===== src/rtl/spi_master_arbiter.sv =====
// Round-robin arbiter that shares one spi_master among NUM_REQ requesters.
// It latches the owner's config for each job, has a BUSY watchdog, and enforces a CS-high gap between jobs.
module spi_master_arbiter #(
    parameter int NUM_REQ    = 4,
    parameter int CS_WIDTH   = 2,
    parameter int GAP_CYCLES = 4,
    parameter int TIMEOUT    = 65535
) (
    input  logic                        clk,
    input  logic                        rst_n,
    input  logic [NUM_REQ-1:0]          req,
    input  logic [NUM_REQ*CS_WIDTH-1:0] req_cs_addr,
    input  logic [NUM_REQ*16-1:0]       req_len,
    input  logic [NUM_REQ*8-1:0]        req_tx_data,
    input  logic [NUM_REQ-1:0]          cfg_cpol,
    input  logic [NUM_REQ-1:0]          cfg_cpha,
    input  logic [NUM_REQ*8-1:0]        cfg_div,
    output logic [NUM_REQ-1:0]          grant,
    output logic [NUM_REQ-1:0]          done_out,
    output logic [NUM_REQ-1:0]          err_out,
    output logic                        busy,
    output logic                        m_enable,
    output logic                        m_start,
    output logic [CS_WIDTH-1:0]         m_cs_addr,
    output logic [15:0]                 m_tx_length,
    output logic [7:0]                  m_tx_data,
    output logic                        m_cpol,
    output logic                        m_cpha,
    output logic [7:0]                  m_sck_div,
    input  logic                        m_done
);
    localparam int IDX_W = $clog2(NUM_REQ);
    localparam int SUM_W = IDX_W + 1;
    localparam int GAP_W = (GAP_CYCLES > 1) ? $clog2(GAP_CYCLES) : 1;
    localparam logic [IDX_W-1:0]   LAST_IDX  = IDX_W'(NUM_REQ - 1);
    localparam logic [GAP_W-1:0]   GAP_LAST  = GAP_W'(GAP_CYCLES - 1);
    localparam logic [15:0]        WD_LAST   = 16'(TIMEOUT - 1);
    localparam logic [NUM_REQ-1:0] GRANT_ONE = NUM_REQ'(1);

    typedef enum logic [1:0] {IDLE, START, BUSY, GAP} state_t;

    state_t              state_reg;
    logic [IDX_W-1:0]    ptr_reg;
    logic [IDX_W-1:0]    owner_reg;
    logic [NUM_REQ-1:0]  grant_reg;
    logic [NUM_REQ-1:0]  done_reg;
    logic [NUM_REQ-1:0]  err_reg;
    logic                busy_reg;
    logic                enable_reg;
    logic                start_reg;
    logic [CS_WIDTH-1:0] cs_reg;
    logic [15:0]         len_reg;
    logic                cpol_reg;
    logic                cpha_reg;
    logic [7:0]          div_reg;
    logic [15:0]         wd_reg;
    logic [GAP_W-1:0]    gap_reg;

    logic [CS_WIDTH-1:0] cs_arr  [NUM_REQ];
    logic [15:0]         len_arr [NUM_REQ];
    logic [7:0]          tx_arr  [NUM_REQ];
    logic [7:0]          div_arr [NUM_REQ];

    genvar gi;
    generate
        for (gi = 0; gi < NUM_REQ; gi++) begin : g_unpack
            assign cs_arr[gi]  = req_cs_addr[gi*CS_WIDTH +: CS_WIDTH];
            assign len_arr[gi] = req_len[gi*16 +: 16];
            assign tx_arr[gi]  = req_tx_data[gi*8 +: 8];
            assign div_arr[gi] = cfg_div[gi*8 +: 8];
        end
    endgenerate

    // First requester at or after the pointer, wrapping around.
    logic [IDX_W-1:0] pick_next;
    logic             pick_valid;

    always_comb begin
        logic [SUM_W-1:0] cand_sum;
        logic [IDX_W-1:0] cand_idx;
        pick_next  = '0;
        pick_valid = 1'b0;
        cand_sum   = '0;
        cand_idx   = '0;
        for (int i = 0; i < NUM_REQ; i++) begin
            cand_sum = {1'b0, ptr_reg} + SUM_W'(i);
            if (cand_sum >= SUM_W'(NUM_REQ)) begin
                cand_sum = cand_sum - SUM_W'(NUM_REQ);
            end
            cand_idx = cand_sum[IDX_W-1:0];
            if (!pick_valid && req[cand_idx]) begin
                pick_valid = 1'b1;
                pick_next  = cand_idx;
            end
        end
    end

    always_ff @(posedge clk or negedge rst_n) begin
        if (!rst_n) begin
            state_reg  <= IDLE;
            ptr_reg    <= '0;
            owner_reg  <= '0;
            grant_reg  <= '0;
            done_reg   <= '0;
            err_reg    <= '0;
            busy_reg   <= 1'b0;
            enable_reg <= 1'b1;
            start_reg  <= 1'b0;
            cs_reg     <= '0;
            len_reg    <= '0;
            cpol_reg   <= 1'b0;
            cpha_reg   <= 1'b0;
            div_reg    <= '0;
            wd_reg     <= '0;
            gap_reg    <= '0;
        end else begin
            start_reg  <= 1'b0;
            done_reg   <= '0;
            err_reg    <= '0;
            enable_reg <= 1'b1;
            case (state_reg)
                IDLE: begin
                    if (pick_valid) begin
                        owner_reg <= pick_next;
                        grant_reg <= GRANT_ONE << pick_next;
                        cs_reg    <= cs_arr[pick_next];
                        len_reg   <= len_arr[pick_next];
                        cpol_reg  <= cfg_cpol[pick_next];
                        cpha_reg  <= cfg_cpha[pick_next];
                        div_reg   <= div_arr[pick_next];
                        busy_reg  <= 1'b1;
                        state_reg <= START;
                    end
                end
                START: begin
                    start_reg <= 1'b1;
                    wd_reg    <= '0;
                    state_reg <= BUSY;
                end
                BUSY: begin
                    // m_done is tested first so a completion on the timeout cycle is not an error.
                    if (m_done) begin
                        done_reg  <= grant_reg;
                        grant_reg <= '0;
                        gap_reg   <= '0;
                        state_reg <= GAP;
                    end else if (wd_reg == WD_LAST) begin
                        err_reg    <= grant_reg;
                        enable_reg <= 1'b0;
                        grant_reg  <= '0;
                        gap_reg    <= '0;
                        state_reg  <= GAP;
                    end else begin
                        wd_reg <= wd_reg + 16'd1;
                    end
                end
                GAP: begin
                    if (gap_reg == GAP_LAST) begin
                        ptr_reg   <= (owner_reg == LAST_IDX) ? '0 : owner_reg + 1'b1;
                        busy_reg  <= 1'b0;
                        state_reg <= IDLE;
                    end else begin
                        gap_reg <= gap_reg + 1'b1;
                    end
                end
                default: state_reg <= IDLE;
            endcase
        end
    end

    assign grant       = grant_reg;
    assign done_out    = done_reg;
    assign err_out     = err_reg;
    assign busy        = busy_reg;
    assign m_enable    = enable_reg;
    assign m_start     = start_reg;
    assign m_cs_addr   = cs_reg;
    assign m_tx_length = len_reg;
    assign m_cpol      = cpol_reg;
    assign m_cpha      = cpha_reg;
    assign m_sck_div   = div_reg;
    assign m_tx_data   = (grant_reg != '0) ? tx_arr[owner_reg] : 8'd0;

endmodule


===== config.mk =====
export PLATFORM = ihp-sg13g2
export DESIGN_NAME = spi_master_arbiter
export DESIGN_NICKNAME = d
export VERILOG_FILES = /design/src/rtl/spi_master_arbiter.sv
export SDC_FILE = /design/constraint.sdc
export NUM_CORES = 1
export LEC_CHECK = 0
export ABC_AREA = 1
export BUFFER_PORTS_ARGS = -buffer_cell sg13g2_buf_4
export CAP_MARGIN = 25
export CORE_ASPECT_RATIO = 2
export CORE_MARGIN = 25
export CORE_UTILIZATION = 51
export CTS_BUF_LIST = sg13g2_buf_16
export DETAILED_ROUTE_END_ITERATION = 16
export PLACE_DENSITY = 0.83
export SETUP_SLACK_MARGIN = 0.15
export SLEW_MARGIN = 5
export SYNTH_ARGS = -nofsm -noshare
export SYNTH_HDL_FRONTEND = slang
export SYNTH_SLANG_ARGS = --single-unit

===== constraint.sdc =====
create_clock -name clk -period 1.7 [get_ports clk]
set_input_delay 0.17 -clock clk [delete_from_list [all_inputs] [get_ports clk]]
set_output_delay 0.17 -clock clk [all_outputs]
set_load 0.01 [all_outputs]

Yosys cells after proc, flatten, opt, wreduce, memory -nomap -nowiden
Cells that the tools add are included.
Storage, ports and cells
  register bits: 67
  bits of input ports: 151
  output and inout bits: 51
  logic and storage cells: 137
Cells by class
  $add $sub $neg: 10
  magnitude comparators: 11
  eq/ne operators: 12
  shift-type cells: 1
  mux-type cells: 66
  bitwise operators: 2
  reductions and logical operators: 19
Operator list (count)
  16-bit 2-to-1 mux: 4
  8-bit 2-to-1 mux: 5
  2-bit 2-to-1 mux: 18
  16-bit binary-select mux with 2-bit select: 1
  8-bit binary-select mux with 2-bit select: 2
  4-bit 2-to-1 mux: 8
  16-bit case mux with 2 select lines: 1
  16-bit by 1-bit adder with 16-bit output, second input constant: 1
  16-bit equality test, second input constant: 1
  1-bit 2-to-1 mux: 16
  3-bit greater-or-equal comparator, second input constant: 5
  2-bit by 3-bit < comparator with 1-bit output, second input constant: 5
  3-bit AND reduction: 5
  1-bit binary-select mux with 2-bit select: 6
  2-bit != test, second input constant: 5
  2-bit equality test, second input constant: 4
  2-bit case mux with 4 select lines: 1
  4-bit case mux with 2 select lines: 1
  2-bit nonzero test: 4
  2-bit by 1-bit subtractor with 2-bit output, second input constant: 4
  2-bit by 2-bit adder with 3-bit output, second input constant: 2
  2-bit inverter with 3-bit output: 2
  2-bit by 1-bit adder with 2-bit output, second input constant: 2
  2-bit binary-select mux with 2-bit select: 1
  other kinds (12): 17

Longest topological paths before layout
Gate-level depths: netlist of run 1.
  depth after elaboration: 18
  mapped depth: 15
  gate-level depth less buffers: 14

Worst setup path after synthesis of run 1
No wires, ideal clock.
  path type: register to register
  start: register ptr_reg[0]
  end: register div_reg[5] (netlist: m_sck_div[5])
  setup time: 118 ps
  arrival: 1250 ps
  data required time: 1582 ps
  path slack: 332 ps
  stages on the path, launching flop included: 13
  path buffers: 3
  clock period less this slack: 1368 ps
  path through: dfrbpq_1 > buf_8 > xnor2_1 > nor2_2 > nor2_2 > nand3_1 > nor2b_1 > buf_4 > nor2_2 > buf_8 > a21oi_2 > nor2b_1 > nor2_2
Between the ends
  cells in the longest elaborated chain, start to end: 18
  elaborated cells on any way between the ends: 42
  classes of those cells: 7 x add/sub; 4 x order compare; 23 x mux; 1 x bitwise; 7 x reduce/logical
Ends and longest elaborated chain
  start: declaration: RTL line 43  | logic [IDX_W-1:0] ptr_reg;
  start signal: assignment: RTL line 159  | ptr_reg <= (owner_reg == LAST_IDX) ? '0 : owner_reg + 1'b1;
  parallel branches: the longest is 18 deep, another holds 2-bit by 1-bit adder with 3-bit output
  end signal: assignment: RTL line 130  | div_reg <= div_arr[pick_next];
  end: declaration: RTL line 55  | logic [7:0] div_reg;
Parallel ways; which one is timed is not known. The select of a mux whose other input is x is not followed.
A chain may end at the register's enable or synchronous reset.

Worst setup path after layout of run 1
  start: register ptr_reg[0]
  end: register len_reg[10] (netlist: m_tx_length[10])
Between the ends
  cells in the longest elaborated chain, start to end: 18
  elaborated cells on any way between the ends: 42
  classes of those cells: 7 x add/sub; 4 x order compare; 23 x mux; 1 x bitwise; 7 x reduce/logical
Ends and longest elaborated chain
  parallel branches: the longest is 18 deep, another holds 2-bit by 1-bit adder with 3-bit output
  end signal: assignment: RTL line 127  | len_reg <= len_arr[pick_next];
  end: declaration: RTL line 52  | logic [15:0] len_reg;
Parallel ways; which one is timed is not known. The select of a mux whose other input is x is not followed.

==> impl_metrics.tcl, run 1 <==
set metrics [dict create \
    synth_largest_area_cell "dfrbpq_1" \
    synth-xor-area-share 0.005458 \
    use_metal2 0.2904 \
    criticalPathCategory "reg2reg" \
    worstPathRequired_ns 1.79 \
    die-area_sq_um 31410 \
    slew_viol_final 0 \
    drc_errors 0 \
    crit_fanout 8 \
    clockBufferDepth 2 \
    synth_ff_type "dfrbpq_1" \
    synth_top_area_frac 0.4114 \
    cts_made_buffers 17 \
    area_delta_synth_final_pct 60.25 \
    outcome "complete, but fails checks" \
    cts_root_buf "buf_16" \
    cts_sinks 67 \
    drt_pass1_iterations 4 \
    num_tap_cells 0 \
    synth_commonest_cells "nand3_1 (94), nand2_1 (90), dfrbpq_1 (67)" \
    gr-usage-metal3 0.1603 \
    cts_max_level 4 \
    drt-initial-drc-count 479 \
    syn_area_sq_um 7978 \
    crit_arrival_ns 1.75 \
    final_hold_viol_count 0 \
    violations "fanout limit" \
    syn_inst 608 \
    synth.area.top_cells "dfrbpq_1 (41%), nand3_1 (11%), nand2_1 (8.2%)" \
    setup_slack_ns 0.04100 \
    drive_gt1_frac 0.4089 \
    hold_path.class "in2async" \
    powerDensity_nw_per_um2 900.6 \
    gp_congestion 0.6176 \
    skew_ns 0.005735 \
    die_x_um 138.4 \
    yosysWarnings 1 \
    core_sq_um 15270 \
    fill_cells 524 \
    n_antenna_cell 0 \
    rsz0062_at_grt "true" \
    max_freq_mhz 602.8 \
    routed-via-count 5600 \
    die_h_um 226.9 \
    setup_violations 0 \
    drv_cap 0 \
    dpl.hpwl_mm 21.53 \
    cts_hold_buf 0 \
    clk_pin_slew_worst_paths_ns 0.02 \
    post-route-period-util 0.9759 \
    max_slew.worst_pin.slew_ns 0.4767 \
    clk-insertion-delay-late_ns 0.21 \
    fin_area_sq_um 12780 \
    nets 1040 \
    initial_core_util 0.5223 \
    route.detailed.wl_per_inst_um 31.74 \
    start_kind "flip-flop" \
    yosysMostFrequentCell "nand3_1" \
    synth_seq_cells 67 \
    pre_cts_ws_ns -0.02740 \
    synth.distinct_cells 26 \
    grt_max_degree 17 \
    postRouteAntennaNets 0 \
    metal4_usage 0.005076 \
    antenna_found_initial 0 \
    grt_pass1_vias 5086 \
    drv_fanout 1 \
    grt_pass1_wl_mm 37.99 \
    viasPerCell 6.222 \
    grt-ovfl-total 0 \
    port_buffers 201 \
    synth_comb_area_leader "simple AND/OR/NAND/NOR gates" \
    slew_headroom 0.8099 \
    power_leakage_nw 304.8 \
    grt.busiest_layer "Metal2" \
    fin_util 0.8370 \
    syn-num-nets 759 \
    fin_crit_ns 1.659 \
    pin_count 202 \
    muxShareOfSynthArea 0 \
    cts_tree "done" \
    end_kind "flip-flop" \
    synth-seq-area-share 0.4114 \
    placed_area_sq_um 11110 \
    final_cells 900 \
    wl_mm 28.57 \
    dp.cells 848 \
    grt_usage 0.1100 \
    yosys.area_share.simple 0.4064 \
    ir_drop_mv 16.35 \
    fin_tns_setup_ns 0 \
    syn_avg_cell_area_sq_um 13.12 \
    synth_compound_area_frac 0.09187 \
    rows 46 \
]
==> cell families (layout without fill, tap and decap cells) <==
logic type                count (synthesis)  count (layout)
and+or+nand+nor                         372             372
buffers and inverters                    87             379
AOI/OAI and AO/OA                        79              79
DFF                                      67              67
xor gates and xnor gates                  3               3
==> final timing paths <==
check	from	endpoint	slack (ns)	depth (start not counted)
worst min-delay path	rst_n	m_sck_div[7]	0.16	1
min in group clk	m_done	done_out[3]	0.19	3
worst max-delay path	ptr_reg[0]	m_tx_length[10]	0.04	14
worst max register to register	ptr_reg[0]	m_tx_length[10]	0.04	14
worst min register to register	wd_reg[4]	wd_reg[4]	0.31	1
max in group asynchronous	rst_n	done_out[1]	0.97	3
==> placed cells by master, fill, tap and decap left out, types with 5 or more instances in the layout <==
cell / count
o21ai_1: 24
nor2b_2: 10
a21oi_1: 45
buf_16: 21
buf_4: 210
nand2b_1: 33
buf_1: 47
dfrbpq_1: 65
nor2b_1: 34
nand2_1: 77
nor3_2: 11
a21oi_2: 6
buf_8: 15
nand2_2: 35
buf_2: 19
nand3_1: 94
inv_1: 60
nor2_2: 30
nor3_1: 5
nor2_1: 36
==> power breakdown <==
group          total, mW  internal (mW)  switching [mW]
combinational       6.32           3.05            3.27
sequential          3.14           2.85           0.282
clock               2.06           1.46           0.593
total               11.5           7.36            4.15
==> metrics by stage <==
step / total power [mW] / hold slack (ns)
floorplan: 5.934 / 0.2670
global placement: 7.615 / 0.2847
detailed placement: 7.801 / 0.2957
CTS: 10.02 / 0.1488
global route: 12.03 / 0.1364
finish: 11.51 / 0.1633
==> layout make-up <==
| type | count | area (sq um) | share of cell area |
|---|---|---|---|
| inverter | 54 | 317.5 | 0.02484 |
| clock buffer | 17 | 771.1 | 0.06032 |
| clock inverter | 13 | 70.76 | 0.005535 |
| multi-input combinational | 454 | 4242 | 0.3318 |
| timing repair buffer | 295 | 4097 | 0.3205 |
| sequential | 67 | 3286 | 0.2570 |
==> what timing repair did <==
| action | in CTS | in global routing |
|---|---|---|
| gates resized for setup | 13 | 105 |
| pin swaps | 4 | 31 |
| endpoints found under the setup margin | 31 | 38 |
| setup buffers | 6 | 16 |
==> metal layers <==
metal   wire, um  vias to the layer above
Metal1         -                     2607
Metal2     14630                     2595
Metal3     11420                      392
Metal4      2510                        6
Metal5        13                        -
==> worst max-delay path, cell delays in order, from the launching register on <==
cell and delay (ns):
dfrbpq_2 0.24, buf_8 0.10, xor2_1 0.16, nor2_2 0.07, nor2_2 0.11, nand2_2 0.09
nand3_1 0.07, nand2_2 0.10, buf_8 0.12, buf_16 0.08, buf_16 0.07, nand3_1 0.04
nand2_1 0.05, nor3_1 0.15, nor2b_1 0.07
Note: power is estimated with default switching activity, not from simulation.
==> run 2: changes to the inputs <==
Settings changed: CTS_BUF_LIST sg13g2_buf_16 to not set.
==> run 2 against run 1 <==
Net effect: setup slack improved by 0.018 ns; cell area increased by 0.85%; the run still ends with fanout limit unresolved; critical endpoint is now m_tx_length[1]; clock power about the same; clock skew is 0.0023 ns higher; first-iteration DRC count is 4.4% higher.
==> impl_metrics.tcl, run 2 (synthesis results as in run 1) <==
set metrics [dict create \
    outcome "complete, but fails checks" \
    violations "fanout limit" \
    die_x_um 138.4 \
    postRouteAntennaNets 0 \
    fin_crit_ns 1.641 \
    pre_cts_ws_ns -0.02740 \
    fin_tns_setup_ns 0 \
    final_common_cell "buf_4" \
    crit_arrival_ns 1.81 \
    cts_made_buffers 17 \
    core_sq_um 15270 \
    antenna_found_initial 0 \
    crit_chain "buf_8, nand2_2, nand2_2, nor2_2, nand4_1, nand3_1, buf_4, nor2_2, buf_8, buf_16, a21oi_1, nor2b_1, nor2_2" \
    grt_max_degree 17 \
    ir_drop_mv 19.47 \
    drt_pass1_iterations 5 \
    initial_core_util 0.5223 \
    drv_cap 0 \
    rows 46 \
    crit_fanout 8 \
    n_antenna_cell 0 \
    viasPerCell 6.374 \
    clk_pin_slew_worst_paths_ns 0.03 \
    drive_gt1_frac 0.4329 \
    fin_area_sq_um 12890 \
    routed-via-count 5743 \
    power_leakage_nw 301.3 \
    fill_cells 508 \
    die-area_sq_um 31410 \
    drc_errors 0 \
    cts_tree "done" \
    wl_mm 29.88 \
    route.detailed.wl_per_inst_um 33.16 \
    slew_headroom 0.8033 \
    grt_usage 0.1108 \
    fin_util 0.8441 \
    critPathMostFrequentCell "nor2_2" \
    criticalPathCategory "reg2reg" \
    rsz0062_at_grt "true" \
    reg2reg_depth 13 \
    slowest_delay_ns 0.24 \
    clk-insertion-delay-late_ns 0.29 \
    cts_max_level 4 \
    mostFrequentLayoutCells "buf_4 (206), nand3_1 (94), nand2_1 (74)" \
    clockBufferDepth 2 \
    grt_pass1_vias 5107 \
    placed_area_sq_um 11110 \
    power_mw 11.91 \
    nets 1041 \
    die_h_um 226.9 \
    skew_ns 0.008059 \
    post-route-period-util 0.9655 \
    num_tap_cells 0 \
    pin_count 202 \
    setup_violations 0 \
    drt-initial-drc-count 500 \
    hold_path.class "in2async" \
    end_kind "flip-flop" \
    max_freq_mhz 609.2 \
    cpMaxStageDelayCell "dfrbpq_2" \
    powerDensity_nw_per_um2 923.6 \
    grt-ovfl-total 0 \
    drv_fanout 1 \
    max_slew.worst_pin.slew_ns 0.4931 \
    setup_slack_ns 0.05862 \
    start_kind "flip-flop" \
    port_buffers 201 \
    cts_sinks 67 \
    worstPathRequired_ns 1.87 \
    slew_viol_final 0 \
    grt_pass1_wl_mm 38.20 \
    cts_root_buf "buf_8" \
    gp_congestion 0.6176 \
    cts_hold_buf 0 \
    area_delta_synth_final_pct 61.61 \
    final_hold_viol_count 0 \
    dpl.hpwl_mm 21.53 \
]
[run 2: changes by cell type in the layout (fill, tap and decap cells not counted), sizes merged]
| cell | delta |
|---|---|
| buf | +1 |
[run 2: final cells by class]
| cell class | count | area [sq um] | share of cell area |
|---|---|---|---|
| multi-input cells | 454 | 4322 | 0.3352 |
| repair buffers | 296 | 4146 | 0.3216 |
| flip-flops and latches | 67 | 3286 | 0.2549 |
| clock buffers | 17 | 749.3 | 0.05812 |
| inverters | 54 | 319.3 | 0.02477 |
| clock inverters | 13 | 70.76 | 0.005488 |
[run 2: final timing paths]
path	endpoint	slack, ns	from
min	m_sck_div[7]	0.09	rst_n
max in group asynchronous	wd_reg[3]	1.06	rst_n
min reg2reg	wd_reg[4]	0.31	wd_reg[4]
max	m_tx_length[1]	0.06	ptr_reg[0]
max reg2reg	m_tx_length[1]	0.06	ptr_reg[0]
min in group clk	done_out[3]	0.11	m_done
[run 2: critical path: cells and delay by family, from the launching register on]
| kind | cells | cell delay (ns) |
|---|---|---|
| AO/OA/AOI/OAI | 1 | 0.08 |
| buffers and inverters | 4 | 0.39 |
| flip-flops | 1 | 0.24 |
| AND/OR/NAND/NOR | 8 | 0.78 |
[run 2: timing repair]
| action | 4_1_cts | 5_1_grt |
|---|---|---|
| pin swaps | 6 | 40 |
| gates cloned | 0 | 0 |
| setup buffers | 7 | 16 |
| resized for setup | 19 | 120 |
| setup endpoints to repair | 31 | 42 |
[run 2: routing by layer]
layer,GRT usage,vias up,routed length (um)
Metal5,0,-,27
Metal4,0.008702,5,3062
Metal3,0.1605,445,11880
Metal2,0.2901,2685,14900
Metal1,-,2608,-
[run 2: through the flow]
stage | hold slack [ns] | cells
6_report | 0.09084 | 901
5_1_grt | 0.07330 | 901
4_1_cts | 0.07890 | 885
3_5_place_dp | 0.2957 | 848
3_3_place_gp | 0.2847 | 848
2_1_floorplan | 0.2670 | 608
[run 2: power by group]
part | total, mW | switching [mW] | internal, mW
logic | 6.75 | 3.46 | 3.29
registers | 3.14 | 0.284 | 2.85
clock network | 2.03 | 0.599 | 1.43
total | 11.9 | 4.34 | 7.57
==> run 3: changes to the inputs <==
Settings changed: CORE_MARGIN 25 to 22.
==> run 3 against run 2 <==
Net effect: the flow finishes with violations (fanout limit, setup timing); sequential power about the same; sequential share of layout area decreased by 0.29 points; final cell count increased by 0.44%; wire length decreased by 3.9%; die area decreased by 6.9%; fmax decreased by 11%; clock power about the same; non-clock buffer count increased by 4; count of clock-buffer cells in the layout unchanged; largest cell class unchanged; largest power group unchanged.
==> impl_metrics.tcl, run 3 (synthesis results as in run 1) <==
set metrics [dict create \
    dpl.hpwl_mm 20.65 \
    num_tap_cells 0 \
    hold_path.class "in2async" \
    skew_ns 0.004442 \
    placed_area_sq_um 11100 \
    max_freq_mhz 540.3 \
    fin_crit_ns 1.851 \
    reg2reg_depth 12 \
    die_x_um 132.4 \
    cts_sinks 67 \
    drv_cap 0 \
    powerDensity_nw_per_um2 937.1 \
    clk_pin_slew_worst_paths_ns 0.03 \
    crit_chain "buf_2, xnor2_1, nor2_2, o21ai_1, nand3_1, buf_2, buf_8, buf_8, nand3_1, nand3_1, nor2b_1, nor2_2" \
    end_kind "flip-flop" \
    dr_wl_metal4_mm 3.034 \
    drv_fanout 1 \
    start_kind "flip-flop" \
    clk-insertion-delay-late_ns 0.29 \
    crit_fanout 8 \
    setup_violations 22 \
    cts_max_level 4 \
    fin_util 0.8488 \
    ir_drop_mv 12.59 \
    cp.depth 12 \
    criticalPathCategory "reg2reg" \
    antenna_found_initial 0 \
    max_slew.worst_pin.slew_ns 0.5356 \
    grt-ovfl-total 0 \
    final_hold_viol_count 0 \
    critPathBufInv 4 \
    worstPathRequired_ns 1.87 \
    cpMaxStageDelayCell "dfrbpq_2" \
    nets 1045 \
    route.metal3.wl_mm 11.02 \
    power_leakage_nw 303.3 \
    final_common_cell "buf_4" \
    area_delta_synth_final_pct 63.38 \
    cts_made_buffers 17 \
    metal2_length_mm 14.62 \
    outcome "complete, but fails checks" \
    viasPerCell 6.291 \
    pin_count 202 \
    slowest_delay_ns 0.23 \
    die-area_sq_um 29250 \
    crit_arrival_ns 2.02 \
    route.detailed.wl_per_inst_um 31.71 \
    mostFrequentLayoutCells "buf_4 (205), nand3_1 (94), dfrbpq_1 (66)" \
    grt_max_degree 17 \
    maxUsedRoutingLayer "Metal5" \
    violations "fanout limit, setup timing" \
    drc_errors 0 \
    fin_tns_setup_ns -0.6400 \
    rows 46 \
    wl_mm 28.70 \
    initial_core_util 0.5195 \
    routed-via-count 5693 \
    post-route-period-util 1.089 \
    drt-initial-drc-count 446 \
    critPathMostFrequentCell "nand3_1" \
    drt_pass1_iterations 4 \
    hold_slack_ns 0.09723 \
    grt_pass1_wl_mm 37.63 \
    cts_tree "done" \
    cts_hold_buf 0 \
    core_sq_um 15360 \
    die_h_um 220.9 \
    critPathTopFamily "simple AND/OR/NAND/NOR gates" \
    postRouteAntennaNets 0 \
    n_antenna_cell 0 \
    grt_pass1_vias 5035 \
    rsz0062_at_grt "true" \
    gp_congestion 0.6499 \
    fin_area_sq_um 13030 \
    clockBufferDepth 2 \
    slew_headroom 0.7864 \
    port_buffers 201 \
    cts_root_buf "buf_8" \
    drive_gt1_frac 0.4453 \
    slew_viol_final 0 \
    grt_usage 0.1195 \
    setup_slack_ns -0.1509 \
]
## run 3: cell types whose count changed in the layout (fill, tap and decap cells not counted), moves of 3 or more
cell     previous run  this run
nor2b_2            20        24
nand2_1            74        58
nand2_2            38        54
inv_4               3         0
inv_8               0         3
buf_1              45        49
nor2b_1            24        20
## run 3: report_power, final
| group | total, mW | internal, mW | switching (mW) |
|---|---|---|---|
| registers | 3.12 | 2.85 | 0.267 |
| clock network | 2.02 | 1.43 | 0.592 |
| logic | 7.08 | 3.47 | 3.61 |
| total | 12.2 | 7.74 | 4.47 |
## run 3: area by class of cell
type / count / area (sq um)
sequential: 67 / 3284
fill: 492 / 2322
inverter: 54 / 339.3
clock inverter: 13 / 70.76
multi-input combinational: 454 / 4356
timing repair buffer: 300 / 4235
clock buffer: 17 / 749.3
## run 3: what timing repair did
action,4_1_cts,5_1_grt
pin swaps,14,22
cloned,0,0
setup endpoints to repair,30,35
gates resized for setup,50,106
setup buffers,13,15
## run 3: routing by layer
layer   vias to the layer above  track usage
Metal1                     2612            -
Metal3                      438       0.1598
Metal5                        -            0
Metal2                     2632       0.3330
Metal4                       11     0.008386
## run 3: final timing paths
kind                       slack [ns]              to       start
setup / recovery                -0.15    m_sck_div[4]  ptr_reg[0]
hold reg to reg                  0.30      wd_reg[11]  wd_reg[11]
max in group asynchronous        1.04  m_tx_length[9]       rst_n
min in group clk                 0.10     done_out[3]      m_done
setup reg to reg                -0.15    m_sck_div[4]  ptr_reg[0]
hold / removal                    0.1      err_out[1]       rst_n
## run 3: per-stage QoR
step	setup slack, ns	power [mW]	instances
final	-0.1509	12.21	905
after floorplan	0.3323	5.934	608
after global placement	0.03293	7.574	847
after CTS	0.1282	10.60	890
after detailed placement	-0.09407	7.772	847
after global routing	-0.2035	12.68	905
